The PDK used here is ASAP7 with modified .lib files: the timing, capacitance and power values were changed, while the .lef, .gds and wire RC files are unchanged. All results below are for the modified .lib, and differ from what the original PDK gives.

==> config.mk <==
export PLATFORM = asap7
export DESIGN_NAME = cnt_sched
export DESIGN_NICKNAME = d
export VERILOG_FILES = /design/src/rtl/cnt_sched_pkg.sv /design/src/rtl/cnt_sched_rr_pick.sv /design/src/rtl/cnt_sched.sv
export SDC_FILE = /design/constraint.sdc
export NUM_CORES = 1
export LEC_CHECK = 0
export BC_NLDM_LIB_FILES = /design/modified/asap7sc7p5t_AO_RVT_FF_nldm_211120.lib /design/modified/asap7sc7p5t_INVBUF_RVT_FF_nldm_220122.lib /design/modified/asap7sc7p5t_OA_RVT_FF_nldm_211120.lib /design/modified/asap7sc7p5t_SIMPLE_RVT_FF_nldm_211120.lib /design/modified/asap7sc7p5t_SEQ_RVT_FF_nldm_220123.lib
export BUFFER_PORTS_ARGS = -buffer_cell BUFx2_ASAP7_75t_R
export CORE_UTILIZATION = 55
export CORNER = BC
export CTS_CLUSTER_DIAMETER = 10
export CTS_CLUSTER_SIZE = 10
export DETAILED_ROUTE_END_ITERATION = 10
export PLACE_DENSITY = 0.82
export RECOVER_POWER = 100
export SKIP_CTS_REPAIR_TIMING = 1
export SLEW_MARGIN = 15
export SYNTH_ARGS = -nofsm -noshare
export SYNTH_HDL_FRONTEND = slang
export SYNTH_SLANG_ARGS = --single-unit
==> constraint.sdc <==
# times in ps, capacitances in fF
create_clock -name clk -period 290 [get_ports clk]
set_input_delay 58 -clock clk [delete_from_list [all_inputs] [get_ports clk]]
set_output_delay 58 -clock clk [all_outputs]
set_load 1 [all_outputs]
==> src/rtl/cnt_sched_pkg.sv <==
// Shared definitions for the counter scheduler: FSM encoding and the
// width helper used to size requester indices.
package cnt_sched_pkg;

   // State encoding, also visible on the debug state output.
   localparam logic [2:0] ST_IDLE = 3'd0;
   localparam logic [2:0] ST_LOAD = 3'd1;
   localparam logic [2:0] ST_RUN  = 3'd2;
   localparam logic [2:0] ST_DONE = 3'd3;
   localparam logic [2:0] ST_ABRT = 3'd4;

   typedef enum logic [2:0] {
      S_IDLE = ST_IDLE,
      S_LOAD = ST_LOAD,
      S_RUN  = ST_RUN,
      S_DONE = ST_DONE,
      S_ABRT = ST_ABRT
   } state_t;

   // Number of bits needed to index n items (minimum 1).
   function automatic int clog2(input int n);
      int r;
      r = 0;
      while ((1 << r) < n) r = r + 1;
      if (r == 0) r = 1;
      return r;
   endfunction

endpackage

==> src/rtl/cnt_sched_rr_pick.sv <==
// Combinational round-robin picker: returns the first set request at or
// above the pointer, wrapping to index 0.
module rr_pick
   import cnt_sched_pkg::*;
#(
   parameter int N_REQ = 4,
   parameter int ID_W  = 2
) (
   input  logic [N_REQ-1:0] req,
   input  logic [ID_W-1:0]  ptr,
   output logic [ID_W-1:0]  win,
   output logic             valid
);

   logic [2*N_REQ-1:0] req_dbl;
   logic [N_REQ-1:0]   req_rot;
   int                 sum;

   // Rotate the request vector so the pointer position lands at bit 0.
   always_comb begin
      req_dbl = {req, req};
      req_rot = N_REQ'(req_dbl >> ptr);
   end

   // Scan the rotated vector from bit 0 and map the hit back to an index.
   always_comb begin
      win   = '0;
      valid = 1'b0;
      sum   = 0;
      for (int k = 0; k < N_REQ; k++) begin
         if (!valid && req_rot[k]) begin
            valid = 1'b1;
            sum   = int'(ptr) + k;
            if (sum >= N_REQ) sum = sum - N_REQ;
            win   = ID_W'(sum);
         end
      end
   end

endmodule

==> src/rtl/cnt_sched.sv <==
// Round-robin scheduler sharing one step counter between N_REQ requesters.
//
// Handshake: req[i] is a level request that the agent holds until it sees
// done (done_id == i) or abort; gnt is the registered one-hot answer. A
// requester that drops req while granted (LOAD or RUN) aborts its job.
// tick is a strobe: each high cycle in RUN advances cnt by one step.
module cnt_sched
   import cnt_sched_pkg::*;
#(
   parameter int N_REQ = 4,
   parameter int CNT_W = 4,
   parameter int ID_W  = clog2(N_REQ)
) (
   input  logic                   clk,
   input  logic                   rst,
   input  logic [N_REQ-1:0]       req,
   input  logic [N_REQ-1:0]       up,
   input  logic [N_REQ*CNT_W-1:0] lim,
   input  logic                   tick,
   output logic [N_REQ-1:0]       gnt,
   output logic [ID_W-1:0]        gnt_id,
   output logic                   busy,
   output logic [CNT_W-1:0]       cnt,
   output logic                   done,
   output logic [ID_W-1:0]        done_id,
   output logic                   abort,
   output logic [2:0]             dbg_state
);

   state_t             state_q, state_d;
   logic [N_REQ-1:0]   gnt_d;
   logic [ID_W-1:0]    gnt_id_d;
   logic [CNT_W-1:0]   cnt_d;
   logic               done_d;
   logic [ID_W-1:0]    done_id_d;
   logic               abort_d;
   logic [ID_W-1:0]    rr_q, rr_d;
   logic               dir_q, dir_d;
   logic [CNT_W-1:0]   lim_q, lim_d;

   logic [CNT_W-1:0]   lim_a [N_REQ];
   logic [ID_W-1:0]    pick_id;
   logic               pick_valid;
   logic               req_g;
   logic               up_g;
   logic [CNT_W-1:0]   lim_g;
   logic [CNT_W-1:0]   step_val;
   logic [CNT_W-1:0]   term_val;
   logic [ID_W-1:0]    rr_next;

   // Unpack the flat limit bus into one slice per requester.
   for (genvar i = 0; i < N_REQ; i++) begin : g_lim
      assign lim_a[i] = lim[i*CNT_W +: CNT_W];
   end

   rr_pick #(
      .N_REQ (N_REQ),
      .ID_W  (ID_W)
   ) u_pick (
      .req   (req),
      .ptr   (rr_q),
      .win   (pick_id),
      .valid (pick_valid)
   );

   // Granted requester's live inputs, next counter step and terminal value.
   always_comb begin
      req_g    = req[gnt_id];
      up_g     = up[gnt_id];
      lim_g    = lim_a[gnt_id];
      step_val = dir_q ? (cnt + 1'b1) : (cnt - 1'b1);
      term_val = dir_q ? lim_q : '0;
      rr_next  = (gnt_id == ID_W'(N_REQ - 1)) ? '0 : (gnt_id + 1'b1);
   end

   // Next-state and next-register logic; every target holds by default.
   always_comb begin
      state_d   = state_q;
      gnt_d     = gnt;
      gnt_id_d  = gnt_id;
      cnt_d     = cnt;
      done_d    = 1'b0;
      done_id_d = done_id;
      abort_d   = 1'b0;
      rr_d      = rr_q;
      dir_d     = dir_q;
      lim_d     = lim_q;
      case (state_q)
         S_IDLE: begin
            if (pick_valid) begin
               gnt_d          = '0;
               gnt_d[pick_id] = 1'b1;
               gnt_id_d       = pick_id;
               state_d        = S_LOAD;
            end
         end
         S_LOAD: begin
            // An early drop wins over loading; cnt stays as it was.
            if (!req_g) begin
               state_d = S_ABRT;
            end else begin
               dir_d   = up_g;
               lim_d   = lim_g;
               cnt_d   = up_g ? '0 : lim_g;
               state_d = (lim_g == '0) ? S_DONE : S_RUN;
            end
         end
         S_RUN: begin
            // Abort takes priority over a step that would reach terminal.
            if (!req_g) begin
               state_d = S_ABRT;
            end else if (tick) begin
               cnt_d = step_val;
               if (step_val == term_val) state_d = S_DONE;
            end
         end
         S_DONE: begin
            done_d    = 1'b1;
            done_id_d = gnt_id;
            gnt_d     = '0;
            rr_d      = rr_next;
            state_d   = S_IDLE;
         end
         S_ABRT: begin
            abort_d = 1'b1;
            gnt_d   = '0;
            rr_d    = rr_next;
            state_d = S_IDLE;
         end
         default: begin
            gnt_d   = '0;
            state_d = S_IDLE;
         end
      endcase
   end

   // State and datapath registers with asynchronous reset.
   always_ff @(posedge clk or posedge rst) begin
      if (rst) begin
         state_q <= S_IDLE;
         gnt     <= '0;
         gnt_id  <= '0;
         cnt     <= '0;
         done    <= 1'b0;
         done_id <= '0;
         abort   <= 1'b0;
         rr_q    <= '0;
         dir_q   <= 1'b0;
         lim_q   <= '0;
      end else begin
         state_q <= state_d;
         gnt     <= gnt_d;
         gnt_id  <= gnt_id_d;
         cnt     <= cnt_d;
         done    <= done_d;
         done_id <= done_id_d;
         abort   <= abort_d;
         rr_q    <= rr_d;
         dir_q   <= dir_d;
         lim_q   <= lim_d;
      end
   end

   // Status outputs decoded from the current state.
   always_comb begin
      busy      = (state_q == S_LOAD) || (state_q == S_RUN);
      dbg_state = state_q;
   end

endmodule

==> asap7_excerpts/config.mk <==
# From asap7/config.mk (excerpt)
# The design's config.mk overrides what is set with ?=.
export DONT_USE_CELLS          = *x1p*_ASAP7* *xp*_ASAP7*
export DONT_USE_CELLS          += SDF* ICG*
export IO_PLACER_H             ?= M4
export IO_PLACER_V             ?= M5
export PLACE_DENSITY ?= 0.60
export MIN_ROUTING_LAYER       ?= M2
export MIN_CLK_ROUTING_LAYER   ?= M4
export MAX_ROUTING_LAYER       ?= M7
==> asap7_excerpts/tech.lef <==
# From asap7/lef/asap7_tech_1x_201209.lef (excerpt)
LAYER M2
  TYPE ROUTING ;
  DIRECTION HORIZONTAL ;
  WIDTH 0.018 ;
  PITCH 0.045 0.036 ;
END M2
LAYER M3
  TYPE ROUTING ;
  DIRECTION VERTICAL ;
  PITCH 0.036 ;
  WIDTH 0.018 ;
END M3
LAYER M4
  TYPE ROUTING ;
  DIRECTION HORIZONTAL ;
  PITCH 0.048 ;
  WIDTH 0.024 ;
END M4
LAYER M5
  TYPE ROUTING ;
  DIRECTION VERTICAL ;
  PITCH 0.048 ;
  WIDTH 0.024 ;
END M5
LAYER M6
  TYPE ROUTING ;
  DIRECTION HORIZONTAL ;
  PITCH 0.064 ;
  WIDTH 0.032 ;
END M6
LAYER M7
  TYPE ROUTING ;
  DIRECTION VERTICAL ;
  PITCH 0.064 ;
  WIDTH 0.032 ;
  TYPE ROUTING ;
  DIRECTION VERTICAL ;
END M7
# From asap7/lef/asap7sc7p5t_28_R_1x_220121a.lef (excerpt)
SITE asap7sc7p5t
  CLASS CORE ;
  SIZE 0.054 BY 0.270 ;
END asap7sc7p5t
==> asap7_excerpts/setRC.tcl <==
# From asap7/setRC.tcl (excerpt)
# Resistance in kohm and capacitance in fF, per um of wire. Final timing uses extracted values instead.
set_layer_rc -layer M2 -resistance 4.62311E-02 -capacitance 1.84542E-01
set_layer_rc -layer M3 -resistance 3.63251E-02 -capacitance 1.53955E-01
set_layer_rc -layer M4 -resistance 2.03083E-02 -capacitance 1.89434E-01
set_layer_rc -layer M5 -resistance 1.93005E-02 -capacitance 1.71593E-01
set_layer_rc -layer M6 -resistance 1.18619E-02 -capacitance 1.76146E-01
set_layer_rc -layer M7 -resistance 1.25311E-02 -capacitance 1.47030E-01
set_wire_rc -signal -resistance 3.23151E-02 -capacitance 1.73323E-01
set_wire_rc -clock -resistance 5.13971E-02 -capacitance 1.44549E-01
==> asap7_excerpts/modified/cells.lib <==
/* Modified .lib (not the original ASAP7 values) */
/* Excerpt of the modified library that the flow read. Cells: for some kinds of gate, the type with
   the most total area after synthesis of run 1. Some cells of the worst setup path after layout of
   run 1 are included. Delay tables are given for some arcs of that path, cut to the rows and
   columns near its slews and loads. Further tables are examples, with their first few index points
   only. Units and nominal conditions, the same in each file, are given once. Everything else is
   left out. */
/* /design/modified/asap7sc7p5t_AO_RVT_FF_nldm_211120.lib (modified) */
library (asap7sc7p5t_AO_RVT_FF_nldm_211120) {
  delay_model : table_lookup;
  capacitive_load_unit (1,ff);
  leakage_power_unit : "1pW";
  time_unit : "1ps";
  voltage_unit : "1V";
  nom_voltage : 0.77;
  lu_table_template (delay_template_7x7_x1) {
    variable_1 : input_net_transition;
    variable_2 : total_output_net_capacitance;
  }
  power_lut_template (power_template_7x7_x1) {
    variable_1 : input_transition_time;
    variable_2 : total_output_net_capacitance;
  }
  cell (AO21x1_ASAP7_75t_R) {
    area : 0.08748;
    leakage_power () {
      value : 95.9577;
    }
    pin (Y) {
      direction : output;
      function : "(A1 * A2) + (B)";
      timing () {
        related_pin : "A1";
        timing_sense : positive_unate;
        timing_type : combinational;
        cell_rise (delay_template_7x7_x1) {
          index_1 ("5, 10, 20");
          index_2 ("0.72, 1.44, 2.88");
          values ( \
            "10.5827, 12.535, 16.0319", \
            "11.3363, 13.2917, 16.7839", \
            "12.5839, 14.5751, 18.1045" \
          );
        }
      }
      internal_power () {
        related_pin : "B";
        when : "(!A1 * !A2)";
        rise_power (power_template_7x7_x1) {
          index_1 ("5, 10");
          index_2 ("0.72, 1.44, 2.88");
          values ( \
            "0.122072, 0.127815, 0.132795", \
            "0.11621, 0.120936, 0.126091" \
          );
        }
      }
    }
    pin (A1) {
      direction : input;
      capacitance : 0.595208;
      rise_capacitance : 0.595208;
      fall_capacitance : 0.587133;
    }
    pin (A2) {
      direction : input;
      capacitance : 0.608806;
      rise_capacitance : 0.608806;
      fall_capacitance : 0.608641;
    }
    pin (B) {
      direction : input;
      capacitance : 0.609084;
      rise_capacitance : 0.601745;
      fall_capacitance : 0.609084;
    }
  }
}
/* /design/modified/asap7sc7p5t_INVBUF_RVT_FF_nldm_220122.lib (modified) */
library (asap7sc7p5t_INVBUF_RVT_FF_nldm_211120) {
  lu_table_template (delay_template_7x7_x1) {
    variable_1 : input_net_transition;
    variable_2 : total_output_net_capacitance;
  }
  power_lut_template (power_template_7x7_x1) {
    variable_1 : input_transition_time;
    variable_2 : total_output_net_capacitance;
  }
  cell (BUFx2_ASAP7_75t_R) {
    area : 0.0729;
    pin (Y) {
      direction : output;
      function : "A";
      timing () {
        related_pin : "A";
        timing_sense : positive_unate;
        timing_type : combinational;
        cell_rise (delay_template_7x7_x1) {
          index_1 ("5, 10, 20");
          index_2 ("1.44, 2.88, 5.76");
          values ( \
            "11.1647, 13.1768, 16.7448", \
            "12.5062, 14.5133, 18.0834", \
            "14.8837, 16.8782, 20.4393" \
          );
        }
      }
    }
    pin (A) {
      direction : input;
      capacitance : 0.669369;
      rise_capacitance : 0.669369;
      fall_capacitance : 0.668979;
    }
  }
  cell (BUFx3_ASAP7_75t_R) {
    area : 0.08748;
    leakage_power () {
      value : 190.479;
    }
    pin (Y) {
      direction : output;
      function : "A";
    }
    pin (A) {
      direction : input;
      capacitance : 0.804475;
      rise_capacitance : 0.804305;
      fall_capacitance : 0.804475;
    }
  }
  cell (INVx1_ASAP7_75t_R) {
    area : 0.04374;
    leakage_power () {
      value : 47.6197;
    }
    pin (Y) {
      direction : output;
      function : "!A";
      timing () {
        related_pin : "A";
        timing_sense : negative_unate;
        timing_type : combinational;
        cell_rise (delay_template_7x7_x1) {
          index_1 ("20, 40");
          index_2 ("1.44, 2.88");
          values ( \
            "11.4391, 15.9136", \
            "15.2323, 21.2263" \
          );
        }
      }
      internal_power () {
        related_pin : "A";
        rise_power (power_template_7x7_x1) {
          index_1 ("5, 10");
          index_2 ("0.72, 1.44, 2.88");
          values ( \
            "0.190459, 0.196155, 0.200829", \
            "0.183379, 0.186808, 0.190277" \
          );
        }
      }
    }
    pin (A) {
      direction : input;
      capacitance : 0.567484;
      rise_capacitance : 0.567453;
      fall_capacitance : 0.567484;
    }
  }
}
/* /design/modified/asap7sc7p5t_OA_RVT_FF_nldm_211120.lib (modified) */
library (asap7sc7p5t_OA_RVT_FF_nldm_211120) {
  lu_table_template (delay_template_7x7_x1) {
    variable_1 : input_net_transition;
    variable_2 : total_output_net_capacitance;
  }
  cell (OA211x2_ASAP7_75t_R) {
    area : 0.11664;
    leakage_power () {
      value : 214.246;
    }
    pin (Y) {
      direction : output;
      function : "(A1 * B * C) + (A2 * B * C)";
      timing () {
        related_pin : "A1";
        timing_sense : positive_unate;
        timing_type : combinational;
        cell_rise (delay_template_7x7_x1) {
          index_1 ("5, 10, 20");
          index_2 ("1.44, 2.88, 5.76");
          values ( \
            "18.9718, 21.7986, 26.4674", \
            "20.3631, 23.0961, 27.7874", \
            "23.0419, 25.8412, 30.5148" \
          );
        }
      }
    }
    pin (A1) {
      direction : input;
      capacitance : 0.551989;
      rise_capacitance : 0.547372;
      fall_capacitance : 0.551989;
    }
    pin (A2) {
      direction : input;
      capacitance : 0.581827;
      rise_capacitance : 0.581468;
      fall_capacitance : 0.581827;
    }
    pin (B) {
      direction : input;
      capacitance : 0.445757;
      rise_capacitance : 0.445757;
      fall_capacitance : 0.438897;
    }
    pin (C) {
      direction : input;
      capacitance : 0.456206;
      rise_capacitance : 0.456206;
      fall_capacitance : 0.447925;
    }
  }
}
/* /design/modified/asap7sc7p5t_SIMPLE_RVT_FF_nldm_211120.lib (modified) */
library (asap7sc7p5t_SIMPLE_RVT_FF_nldm_250407) {
  lu_table_template (delay_template_7x7) {
    variable_1 : input_net_transition;
    variable_2 : total_output_net_capacitance;
  }
  cell (AND3x1_ASAP7_75t_R) {
    area : 0.08748;
    cell_leakage_power : 128.965;
    leakage_power () {
      value : 128.965;
    }
    pin (Y) {
      direction : output;
      function : "(A * B * C)";
      timing () {
        related_pin : "C";
        timing_sense : positive_unate;
        timing_type : combinational;
        cell_rise (delay_template_7x7) {
          index_1 ("10, 20");
          index_2 ("5.76, 11.52, 23.04");
          values ( \
            "30.2225, 44.2632, 72.0502", \
            "31.3578, 45.3957, 73.1904" \
          );
        }
      }
    }
    pin (A) {
      direction : input;
      capacitance : 0.542257;
      rise_capacitance : 0.54151;
      fall_capacitance : 0.542257;
    }
    pin (B) {
      direction : input;
      capacitance : 0.508331;
      rise_capacitance : 0.508331;
      fall_capacitance : 0.499059;
    }
    pin (C) {
      direction : input;
      capacitance : 0.535696;
      rise_capacitance : 0.535696;
      fall_capacitance : 0.525787;
    }
  }
  cell (FAx1_ASAP7_75t_R) {
    area : 0.20412;
    cell_leakage_power : 194.876;
    leakage_power () {
      value : 194.876;
    }
    pin (CON) {
      direction : output;
      function : "(!A * !B) + (!A * !CI) + (!B * !CI)";
      timing () {
        related_pin : "A";
        timing_sense : negative_unate;
        timing_type : combinational;
        cell_rise (delay_template_7x7) {
          index_1 ("5, 10, 20");
          index_2 ("0.72, 1.44, 2.88");
          values ( \
            "16.4339, 20.8564, 29.6042", \
            "18.0185, 22.4558, 31.2295", \
            "20.917, 25.3541, 34.15" \
          );
        }
      }
    }
    pin (SN) {
      direction : output;
      function : "(A * B * !CI) + (A * !B * CI) + (!A * B * CI) + (!A * !B * !CI)";
    }
    pin (A) {
      direction : input;
      capacitance : 2.4928;
      rise_capacitance : 2.4928;
      fall_capacitance : 2.49051;
    }
    pin (B) {
      direction : input;
      capacitance : 2.73522;
      rise_capacitance : 2.73123;
      fall_capacitance : 2.73522;
    }
    pin (CI) {
      direction : input;
      capacitance : 2.01457;
      rise_capacitance : 2.01183;
      fall_capacitance : 2.01457;
    }
  }
  cell (NAND2x1_ASAP7_75t_R) {
    area : 0.08748;
    cell_leakage_power : 102.962;
    leakage_power () {
      value : 102.962;
    }
    pin (Y) {
      direction : output;
      function : "(!A) + (!B)";
      timing () {
        related_pin : "A";
        timing_sense : negative_unate;
        timing_type : combinational;
        cell_rise (delay_template_7x7) {
          index_1 ("5, 10, 20");
          index_2 ("0.72, 1.44, 2.88");
          values ( \
            "7.75494, 9.7572, 13.6493", \
            "9.39398, 11.4082, 15.3268", \
            "12.2943, 14.6909, 18.764" \
          );
        }
      }
    }
    pin (A) {
      direction : input;
      capacitance : 1.30557;
      rise_capacitance : 1.30557;
      fall_capacitance : 1.26483;
    }
    pin (B) {
      direction : input;
      capacitance : 1.30747;
      rise_capacitance : 1.30552;
      fall_capacitance : 1.30747;
    }
  }
  cell (NOR2x1_ASAP7_75t_R) {
    area : 0.08748;
    cell_leakage_power : 92.2045;
    leakage_power () {
      value : 92.2045;
    }
    pin (Y) {
      direction : output;
      function : "(!A * !B)";
      timing () {
        related_pin : "A";
        timing_sense : negative_unate;
        timing_type : combinational;
        cell_rise (delay_template_7x7) {
          index_1 ("5, 10");
          index_2 ("0.72, 1.44, 2.88");
          values ( \
            "4.66781, 5.96741, 8.50925", \
            "5.50625, 6.84733, 9.40188" \
          );
        }
      }
    }
    pin (A) {
      direction : input;
      capacitance : 0.871552;
      rise_capacitance : 0.8422;
      fall_capacitance : 0.871552;
    }
    pin (B) {
      direction : input;
      capacitance : 0.883352;
      rise_capacitance : 0.883352;
      fall_capacitance : 0.881784;
    }
  }
  cell (OR2x2_ASAP7_75t_R) {
    area : 0.08748;
    cell_leakage_power : 166.606;
    leakage_power () {
      value : 166.606;
    }
    pin (Y) {
      direction : output;
      function : "(A) + (B)";
      timing () {
        related_pin : "A";
        timing_sense : positive_unate;
        timing_type : combinational;
        cell_rise (delay_template_7x7) {
          index_1 ("20, 40, 80");
          index_2 ("1.44, 2.88");
          values ( \
            "18.9738, 21.3464", \
            "23.2788, 25.6983", \
            "29.0251, 31.5734" \
          );
        }
      }
    }
    pin (A) {
      direction : input;
      capacitance : 0.516707;
      rise_capacitance : 0.50536;
      fall_capacitance : 0.516707;
    }
    pin (B) {
      direction : input;
      capacitance : 0.514838;
      rise_capacitance : 0.514838;
      fall_capacitance : 0.514324;
    }
  }
  cell (TIEHIx1_ASAP7_75t_R) {
    area : 0.04374;
    cell_leakage_power : 1.23673;
    leakage_power () {
      value : 1.23673;
    }
    pin (H) {
      direction : output;
      function : "1";
    }
  }
  cell (XNOR2x2_ASAP7_75t_R) {
    area : 0.16038;
    cell_leakage_power : 220.742;
    leakage_power () {
      value : 220.742;
    }
    pin (Y) {
      direction : output;
      function : "(A * B) + (!A * !B)";
      timing () {
        related_pin : "A";
        timing_sense : non_unate;
        timing_type : combinational;
        cell_rise (delay_template_7x7) {
          index_1 ("5, 10");
          index_2 ("1.44, 2.88, 5.76");
          values ( \
            "20.3206, 22.5426, 26.532", \
            "21.4529, 23.6802, 27.6656" \
          );
        }
      }
    }
    pin (A) {
      direction : input;
      capacitance : 0.984838;
      rise_capacitance : 0.979005;
      fall_capacitance : 0.984838;
    }
    pin (B) {
      direction : input;
      capacitance : 0.923049;
      rise_capacitance : 0.923049;
      fall_capacitance : 0.835577;
    }
  }
}
/* /design/modified/asap7sc7p5t_SEQ_RVT_FF_nldm_220123.lib (modified) */
library (asap7sc7p5t_SEQ_RVT_FF_nldm_220123) {
  lu_table_template (delay_template_7x7) {
    variable_1 : input_net_transition;
    variable_2 : total_output_net_capacitance;
  }
  power_lut_template (passive_power_template_7x1) {
    variable_1 : input_transition_time;
  }
  cell (DFFASRHQNx1_ASAP7_75t_R) {
    area : 0.37908;
    leakage_power () {
      value : 244.059;
    }
    pin (QN) {
      direction : output;
      function : "IQN";
      timing () {
        related_pin : "CLK";
        timing_sense : non_unate;
        timing_type : rising_edge;
        cell_fall (delay_template_7x7) {
          index_1 ("20, 40, 80");
          index_2 ("1.44, 2.88, 5.76");
          values ( \
            "37.1623, 42.4123, 50.4059", \
            "40.6042, 45.8465, 53.8466", \
            "45.176, 50.4213, 58.4177" \
          );
        }
      }
    }
    pin (CLK) {
      direction : input;
      capacitance : 0.533341;
      rise_capacitance : 0.533341;
      fall_capacitance : 0.533135;
      internal_power () {
        when : "(!D * !RESETN * !SETN * !QN)";
        rise_power (passive_power_template_7x1) {
          index_1 ("5, 10, 20");
          values ( \
            "0.34119, 0.336253, 0.331471" \
          );
        }
      }
    }
    pin (D) {
      direction : input;
      capacitance : 0.660835;
      rise_capacitance : 0.660835;
      fall_capacitance : 0.657742;
    }
    pin (RESETN) {
      direction : input;
      capacitance : 0.851084;
      rise_capacitance : 0.851084;
      fall_capacitance : 0.848321;
    }
    pin (SETN) {
      direction : input;
      capacitance : 1.23433;
      rise_capacitance : 1.23184;
      fall_capacitance : 1.23433;
    }
    ff (IQN,IQNN) {
      clear : "!SETN";
      clocked_on : "CLK";
      next_state : "!D";
      preset : "!RESETN";
    }
  }
}
# results with the modified .lib
Use of the excerpt's cells after synthesis of run 1

Instances and area:

| cell type                     | count | area of all instances (µm²) |
|---|---|---|
| DFFASRHQNx1                   | 24    | 9.098 |
| AO21x1                        | 22    | 1.925 |
| INVx1                         | 36    | 1.575 |
| NAND2x1                       | 18    | 1.575 |
| OA211x2                       | 10    | 1.166 |
| AND3x1                        | 9     | 0.787 |
| NOR2x1                        | 9     | 0.787 |
| OR2x2                         | 5     | 0.437 |
| XNOR2x2                       | 2     | 0.321 |
| BUFx3                         | 3     | 0.262 |
| BUFx2                         | 3     | 0.219 |
| FAx1                          | 1     | 0.204 |
| TIEHIx1                       | 1     | 0.044 |
| types not in the excerpt (21) | 56    | 6.474 |
| all cells                     | 199   | 24.873 |

Worst setup path after layout of run 1, arc by arc

With extracted wires. A load is pins plus wire; the timer also models wire resistance, so a delay can differ from the table's value at that load.

Path type: reg2out
Clock arrival at the launching flip-flop: 31.6 ps

Arc by arc:

| cell type   | timing arc | edge in and out | input wire delay (ps) | input slew (ps) | load (fF) | cell delay (ps) |
|---|---|---|---|---|---|---|
| DFFASRHQNx1 | CLK->QN    | rise->fall      | 0.0                   | 28.1            | 4.71      | 48.8 |
| INVx1       | A->Y       | fall->rise      | 0.2                   | 31.3            | 1.94      | 15.4 |
| AND3x1      | C->Y       | rise->rise      | 0.1                   | 19.4            | 7.99      | 36.3 |
| OR2x2       | A->Y       | rise->rise      | 0.7                   | 49.0            | 1.58      | 24.8 |
| BUFx2       | A->Y       | rise->rise      | 0.2                   | 9.5             | 1.36      | 12.2 |

Arrival time: 170.4 ps
Data required time: 232.0 ps
Slack: 61.6 ps

# results with the modified .lib
==> results_dict.tcl, run 1 <==
set metrics [dict create \
    crit_type "flop to output port" \
    crit_path_max_fanout 9 \
    yosysUniqueCellTypes 34 \
    fin_area_um2 30.2 \
    core-area_um2 43.4 \
    first_global_vias 1767 \
    finalSetupViolCount 0 \
    port_buffers 44 \
    p_per_area_mw_per_mm2 31100 \
    fin_skew_ps 3.48 \
    hold_viol_final 0 \
    synthFlopType "DFFASRHQNx1" \
    grt_pass1_wl_um 772 \
    p_comb_share_pct 65.0 \
    nFillCells 256 \
    synth_area_per_cell_um2 0.125 \
    wl_per_cell_um 1.47 \
    syn_to_final_growth_pct 21.6 \
    syn_inst 199 \
    routed_wirelength_um 459 \
    die-area_um2 76.1 \
    final_nets 294 \
    row_count 24 \
    pwr-share-clk_pct 6.4 \
    diodes 0 \
    required_ps 232 \
    timing.final.crit_share_pct 78.8 \
    vias_per_cell 6.24 \
    status "completed" \
    dp_hpwl_um 375 \
    grt_max_degree 25 \
    ant_nets 0 \
    drv_slew 0 \
    fin_cells 313 \
    placed_area_um2 30.0 \
    slew-limit-headroom_pct 53.3 \
    cp_slowest_cell "DFFASRHQNx1" \
    crit_chain "INVx1 > AND3x1 > OR2x2 > BUFx2" \
    post-synth-top-area-cell "DFFASRHQNx1" \
    peakVddDrop_v 0.00594 \
    async_reset_ff_share_pct 100 \
    synth_seq_cells 24 \
    clock_sinks 24 \
    ys_seq_area_share_pct 36.6 \
    place_congestion 0.534 \
    cts_tree "done" \
    track_usage_pct 7.72 \
    drive_gt1_share_pct 33.2 \
    yosysWarningCount 1 \
    dr.first_iter.drc_count 38 \
    firstDrtPassIters 2 \
    placed_cells 309 \
    worstMarginPinSlew_ps 149 \
    cts-root-buf "BUFx2" \
    die_w_um 8.72 \
    clk_pin_slew_worst_paths_ps 29 \
    max_stage_delay_ps 49 \
    htreeDepth 1 \
    remaining_drc_errors 0 \
    start_util_pct 57.3 \
    ios 45 \
    tns_ps 0 \
    cts_buffer_depth 2 \
    die_h_um 8.72 \
    period_needed_ps 228 \
    swShare_pct 42.6 \
    clk_latency_ps 33 \
    gr-total-overflow 0 \
    pwr-share-seq_pct 28.6 \
    yosysTopAreaCellShare_pct 36.6 \
    critPathArrivalTime_ps 170 \
    leakage_nw 22.7 \
    num_vias 1952 \
    netlist_area_um2 24.9 \
    clock.fmax_mhz 4380 \
    drv_cap 0 \
    hp-class "flop to flop" \
    power.switching_mw 0.400 \
    intPower_mw 0.539 \
    worstSetupEndpointType "output port" \
    synth_area_leaders "DFFASRHQNx1 37%, AO21x1 7.7%, INVx1 6.3%" \
    cts_inserted_buffers 3 \
    rsz0062_at_grt "false" \
    critPathLaunchType "flop" \
]
==> critical path: cells and delay by family, from the launching register on <==
kind	cells	cell delay, ps
and+or+nand+nor	2	61
DFF	1	49
buffers and inverters	2	28
==> kinds of logic after synthesis <==
kind of cell	count (synthesis)	synth area share, %
compound gates	60	26.4
flops	24	36.6
other cells	1	0.176
simple gates	64	24.2
fa+ha+maj	1	0.821
xor+xnor	4	2.58
buf+inv	45	9.32
==> path summary, 6_finish.rpt <==
path                               from           end  slack (ps)  depth (start not counted)
max                        dbg_state[1]          busy          62                          4
max in group asynchronous           rst  dbg_state[1]         205                          2
min reg2reg                      gnt[3]        gnt[3]          33                          1
min in group asynchronous           rst        cnt[3]          63                          2
max reg2reg                   gnt_id[0]  dbg_state[0]          63                          7
min                              gnt[3]        gnt[3]          33                          1
==> synth_stat cells, types with 2 or more instances <==
library cell / count
AO32x1: 2
OR4x1: 4
AO21x1: 22
INVx1: 36
AND2x2: 7
NAND2x1: 18
AND3x1: 9
OR3x1: 5
BUFx2: 3
NAND3x1: 2
XOR2x2: 2
OAI21x1: 4
AOI21x1: 4
OR3x4: 2
XNOR2x2: 2
OR2x2: 5
DFFASRHQNx1: 24
NOR2x1: 9
OAI22x1: 2
OA211x2: 10
OA21x2: 9
BUFx3: 3
AO221x1: 3
INVx2: 2
==> power groups by stage <==
stage,Sequential [mW],Combinational [mW],Clock [mW]
2_1_floorplan,0.251,0.539,0
6_report,0.269,0.610,0.0600
3_5_place_dp,0.274,0.614,0
3_3_place_gp,0.272,0.609,0
4_1_cts,0.270,0.616,0.0598
5_1_grt,0.274,0.637,0.0631
==> cell type report <==
class                   count  area (um2)  share of cell area (%)
multi-input cells         129        13.4                    44.2
flip-flops and latches     24        9.10                    30.1
repair buffers             46        3.37                    11.1
inverters                  38        1.66                    5.50
well taps                  48        1.40                    4.63
tie cells                  24        1.05                    3.47
clock buffers               3       0.219                   0.723
clock inverters             1      0.0875                   0.289
==> cell usage in the layout, fill, tap and decap left out, drive strengths merged, types with 3 or more instances in the layout <==
cell type  synthesis  routed
TIEHI              1      24
AO221              3       3
OR4                4       4
AOI21              4       4
OA211             10      10
AND2               7       7
OA21               9       9
BUF                7      49
NAND2             18      18
NOR2              10      10
OR2                5       5
OR3                7       7
AO21              22      22
OAI21              4       4
INV               38      39
AND3               9       9
DFFASRHQN         24      24
==> routing by layer <==
layer  global-route usage, %  part of all wire [%]  wire length (um)
M2                      17.1                    37               169
M3                      14.3                    45               208
M4                      3.97                    15                68
M5                      2.58                   2.8                13
M6                         0                     0                 0
M7                         0                     0                 0
==> sequential cells by signal, indices dropped and copies added (netlist names) <==
signal	count
abort	1
cnt	4
dbg_state	3
dir_q	1
done	1
done_id	2
gnt	4
gnt_id	2
lim_q	4
rr_q	2
==> through the flow <==
stage	util (%)	setup slack [ps]	hold WS, ps	power, mW
3_3_place_gp	69.2	71.7	32.5	0.882
2_1_floorplan	-	51.7	31.3	0.790
4_1_cts	69.9	62.0	32.9	0.945
5_1_grt	69.7	55.3	34.5	0.974
6_report	69.7	61.6	33.1	0.939
3_5_place_dp	69.2	68.4	32.5	0.888
No activity file was read; power rests on OpenSTA's default activity.
==> inputs of run 2 (changes only) <==
- ABC_AREA: default -> 1
- CORE_UTILIZATION: 55 -> 51
- PLACE_DENSITY: 0.82 -> 0.78
- clock period: 290 -> 195 ps (I/O delays scaled with it)
# results with the modified .lib
==> run 2 against run 1 <==
- area after synthesis grew 25%
- first-iteration DRC count fell by 26%
- combinational power increased by 98%
- utilization down 6.3 points
- clock power rose by 48%
- sequential share of layout area fell by 5.5 points
- via count is 13% higher
- highest routed layer unchanged
- cell count rose by 25%
- sequential cell count unchanged
==> results_dict.tcl, run 2 <==
set metrics [dict create \
    status "completed" \
    synth_common_cells "69 x NOR2x1, 53 x INVx1, 28 x AOI21x1" \
    worstSetupEndpointType "output port" \
    placed_area_um2 36.8 \
    htreeDepth 1 \
    die_w_um 9.80 \
    ios 45 \
    crit_type "flop to output port" \
    peakVddDrop_v 0.00915 \
    first_global_vias 2270 \
    dp_hpwl_um 476 \
    r2r_slack_ps 13 \
    drive_gt1_share_pct 23.1 \
    timing.hold.ws_ps 28.8 \
    leakage_nw 26.8 \
    yosysWarningCount 1 \
    cts_buffer_depth 2 \
    post-synth-top-area-cell "DFFASRHQNx1" \
    synth_area_per_cell_um2 0.119 \
    gr-total-overflow 0 \
    critPathArrivalTime_ps 148 \
    grt_pass1_wl_um 953 \
    clock_sinks 24 \
    hold_viol_final 0 \
    firstDrtPassIters 3 \
    crit_path_max_fanout 5 \
    critPathLaunchType "flop" \
    tns_ps 0 \
    worst_r2r_path_depth 9 \
    fin_area_um2 37.0 \
    clock.fmax_mhz 5360 \
    place_congestion 0.559 \
    fin_cells 390 \
    p_per_area_mw_per_mm2 45600 \
    drv_cap 0 \
    netlist_area_um2 31.0 \
    cts_tree "done" \
    syn_inst 261 \
    diodes 0 \
    yosysMostFrequentCell "NOR2x1" \
    drv_slew 0 \
    placed_cells 385 \
    period_needed_ps 187 \
    start_util_pct 53.1 \
    setup_slack_ps 8.27 \
    post-route-util_pct 63.4 \
    cts_inserted_buffers 3 \
    port_buffers 44 \
    hp-class "input pin to asynchronous set/reset pin" \
    die-area_um2 96.0 \
    yosysUniqueCellTypes 23 \
    rsz0062_at_grt "false" \
    remaining_drc_errors 0 \
    top_regs "cnt x4, gnt x4, lim_q x4" \
    timing.final.crit_share_pct 95.8 \
    syn_to_final_growth_pct 19.3 \
    crit_start "dbg_state[1]" \
    clk_latency_ps 33 \
    finalSetupViolCount 0 \
    cts-root-buf "BUFx2" \
    place_ws_ps 6.86 \
    die_h_um 9.80 \
    worstMarginPinSlew_ps 82.3 \
    synth_area_leaders "DFFASRHQNx1 29%, NOR2x1 19%, NOR3x1 11%" \
    synthFlopType "DFFASRHQNx1" \
    ys_seq_area_share_pct 29.3 \
    r2r_end "dbg_state[0]" \
    row_count 28 \
    final_nets 363 \
    fin_skew_ps 3.24 \
    final_common_cell "NOR2x1" \
    synth_seq_cells 24 \
    num_vias 2213 \
    rr_startpoint "cnt[0]" \
    ant_nets 0 \
    power_mw 1.69 \
    wl_per_cell_um 1.41 \
    vias_per_cell 5.67 \
    slew-limit-headroom_pct 74.3 \
    yosysTopAreaCellShare_pct 29.3 \
    core-area_um2 58.4 \
    layout_common_cells "71 x NOR2x1, 55 x INVx1, 51 x BUFx2" \
    async_reset_ff_share_pct 100 \
    required_ps 156 \
    routed_wirelength_um 550 \
    clk_pin_slew_worst_paths_ps 29 \
    track_usage_pct 7.44 \
    grt_max_degree 25 \
    dr.first_iter.drc_count 28 \
]
run 2: changes by cell type after synthesis, sizes merged, moves of 5 or more:
cell / delta
NAND2: -14
INV: +23
OR3: -7
AOI21: +24
OAI21: +7
NOR3: +22
AND2: -7
AO21: -12
OR2: -5
OA211: -10
NOR2: +63
run 2: routing by layer:
layer	wire length, um	GRT usage [%]	vias to the layer above
M1	-	-	918
M2	203	15.9	1156
M3	261	15.4	121
M4	67	2.51	18
M5	19	2.31	0
M6	0	0	0
M7	0	0	-
run 2: final cells by class:
type,count,area [um2]
clock buffers,3,0.219
clock inverters,1,0.0875
well taps,56,1.63
multi-input cells,167,18.1
inverters,61,2.81
fillers,353,21.4
tie cells,24,1.05
flip-flops and latches,24,9.10
repair buffers,54,4.02
run 2: worst max path at each step:
stage / to / slack (ps) / cells past startpoint
floorplan: dbg_state[0] / 6 / 8
global placement: dbg_state[0] / 14 / 8
detailed placement: dbg_state[0] / 7 / 8
CTS: dbg_state[0] / 3 / 8
global route: busy / 3 / 5
finish: busy / 8 / 5
run 2: power by group:
part	internal [mW]	leakage (nW)	switching [mW]	total [mW]
logic	0.500	23.1	0.711	1.21
registers	0.297	3.45	0.0899	0.387
clock network	0.0260	0.286	0.0627	0.0887
run 2: critical path, stage by stage (launching register included):
cell,delay [ps]
DFFASRHQNx1,45
INVx3,8
AND3x2,27
NOR2x2,11
INVx2,9
BUFx2,12
run 2: logic make-up after synthesis:
group	count (synthesis)	share of synthesized area, %
AND/OR/NAND/NOR	106	35.9
buffers and inverters	69	11.9
AO/OA/AOI/OAI	56	20.0
other	1	0.141
flip-flops	24	29.3
adder cells (fa/ha/maj)	1	0.658
XOR/XNOR	4	2.07
==> inputs of run 3 (changes only) <==
- CORE_MARGIN: default -> 1.5
# results with the modified .lib
==> run 3 against run 2 <==
- final area shrank 0.20%
- utilization is 0.56 points lower
- fmax fell by 0.64%
- combinational power about the same
- global-route usage fell by 1.3 points
- register-to-register slack worse by 2 ps
- critical path type unchanged
==> results_dict.tcl, run 3 (synthesis results as in run 2) <==
set metrics [dict create \
    status "completed" \
    placed_area_um2 36.7 \
    slew-limit-headroom_pct 74.0 \
    routed_wirelength_um 556 \
    cts_buffer_depth 2 \
    grt_pass1_wl_um 930 \
    timing.final.crit_share_pct 96.4 \
    fin_area_um2 36.9 \
    wl_per_cell_um 1.43 \
    firstDrtPassIters 2 \
    drive_gt1_share_pct 22.8 \
    ant_nets 0 \
    htreeDepth 1 \
    drt-m2-wl_um 224 \
    worstMarginPinSlew_ps 83.3 \
    dr.first_iter.drc_count 59 \
    place_congestion 0.546 \
    finalSetupViolCount 0 \
    drv_slew 0 \
    crit_chain "INVx2 > BUFx3 > BUFx2" \
    wl_m3_um 251 \
    vias_per_cell 5.64 \
    die_w_um 10.8 \
    gr-total-overflow 0 \
    required_ps 156 \
    grt_max_degree 25 \
    remaining_drc_errors 0 \
    hold_viol_final 0 \
    hp-class "input pin to asynchronous set/reset pin" \
    diodes 0 \
    fin_skew_ps 2.95 \
    critPathLaunchType "flop" \
    tns_ps 0 \
    p_per_area_mw_per_mm2 45600 \
    period_needed_ps 188 \
    cts_inserted_buffers 3 \
    num_vias 2193 \
    start_util_pct 52.8 \
    final_nets 362 \
    cpLargestDelayFamily "flip-flops" \
    cp_slowest_cell "DFFASRHQNx1" \
    max_stage_delay_ps 60 \
    clk_pin_slew_worst_paths_ps 29 \
    dp_hpwl_um 478 \
    port_buffers 44 \
    row_count 28 \
    clock_sinks 24 \
    ios 45 \
    final_common_cell "NOR2x1" \
    first_global_vias 2098 \
    cts_tree "done" \
    die-area_um2 117 \
    clock.fmax_mhz 5320 \
    r2r_slack_ps 12 \
    wl_m4_um 60 \
    critPathArrivalTime_ps 149 \
    syn_to_final_growth_pct 19.0 \
    track_usage_pct 6.12 \
    cts-root-buf "BUFx2" \
    die_h_um 10.8 \
    top_regs "cnt x4, gnt x4, lim_q x4" \
    core-area_um2 58.8 \
    crit_type "flop to output port" \
    drv_cap 0 \
    clk_latency_ps 33 \
    power_mw 1.68 \
    worstSetupEndpointType "output port" \
    leakage_nw 26.7 \
    crit_path_max_fanout 12 \
    layout_common_cells "71 x NOR2x1, 55 x INVx1, 50 x BUFx2" \
    rsz0062_at_grt "false" \
    peakVddDrop_v 0.0103 \
    cp_num_buf_inv 3 \
]
## run 3: changes by cell type in the layout (fill, tap and decap cells not counted), sizes merged
cell  change
BUF       -1
## run 3: worst reg2reg max path, delay by kind of cell (launching register included)
kind                       cells  stage delay (ps)
AOI/OAI and AO/OA              1                7
buffers and inverters          3               42
DFF                            1               44
and+or+nand+nor                3               19
xor gates and xnor gates       1               25
adders and majority gates      1               39
## run 3: worst paths after layout
check,to,from,cells after the start
worst max register to register,dbg_state[0],cnt[0],9
max in group asynchronous,cnt[3],rst,3
worst min-delay path,gnt[1],rst,3
worst min register to register,lim_q[0],lim_q[0],1
worst max-delay path,gnt_id[0],gnt_id[0],3
min in group clk,dir_q,up[2],4
## run 3: area by class of cell
class | count | area, um2
Fill cell | 347 | 21.9
Multi-Input combinational cell | 167 | 18.1
Sequential cell | 24 | 9.10
Timing Repair Buffer | 53 | 3.95
Inverter | 61 | 2.81
Tap cell | 56 | 1.63
Tie cell | 24 | 1.05
Clock buffer | 3 | 0.219
Clock inverter | 1 | 0.0875
## run 3: metrics by stage
stage          hold slack [ps]  setup WS, ps  std cells  utilization, %
3_5_place_dp              32.3          7.04        384            62.5
5_1_grt                   29.0          1.55        389            62.8
3_3_place_gp              32.2          14.5        384            62.5
2_1_floorplan             31.1          5.85        284               -
4_1_cts                   23.4          4.33        388            63.0
6_report                  27.8          7.07        389            62.8
## run 3: layer usage
| layer | vias up | track usage, % | share of wire, % |
|---|---|---|---|
| M1 | 916 | - | - |
| M2 | 1145 | 14.2 | 40 |
| M3 | 114 | 11.6 | 45 |
| M4 | 18 | 2.20 | 11 |
| M5 | 0 | 1.83 | 3.4 |
| M6 | 0 | 0 | 0 |
| M7 | - | 0 | 0 |
## run 3: power breakdown
part	internal [mW]	switching, mW	total, mW
Sequential	0.297	0.0925	0.390
Combinational	0.497	0.708	1.20
Clock	0.0261	0.0632	0.0893
Total	0.820	0.864	1.68
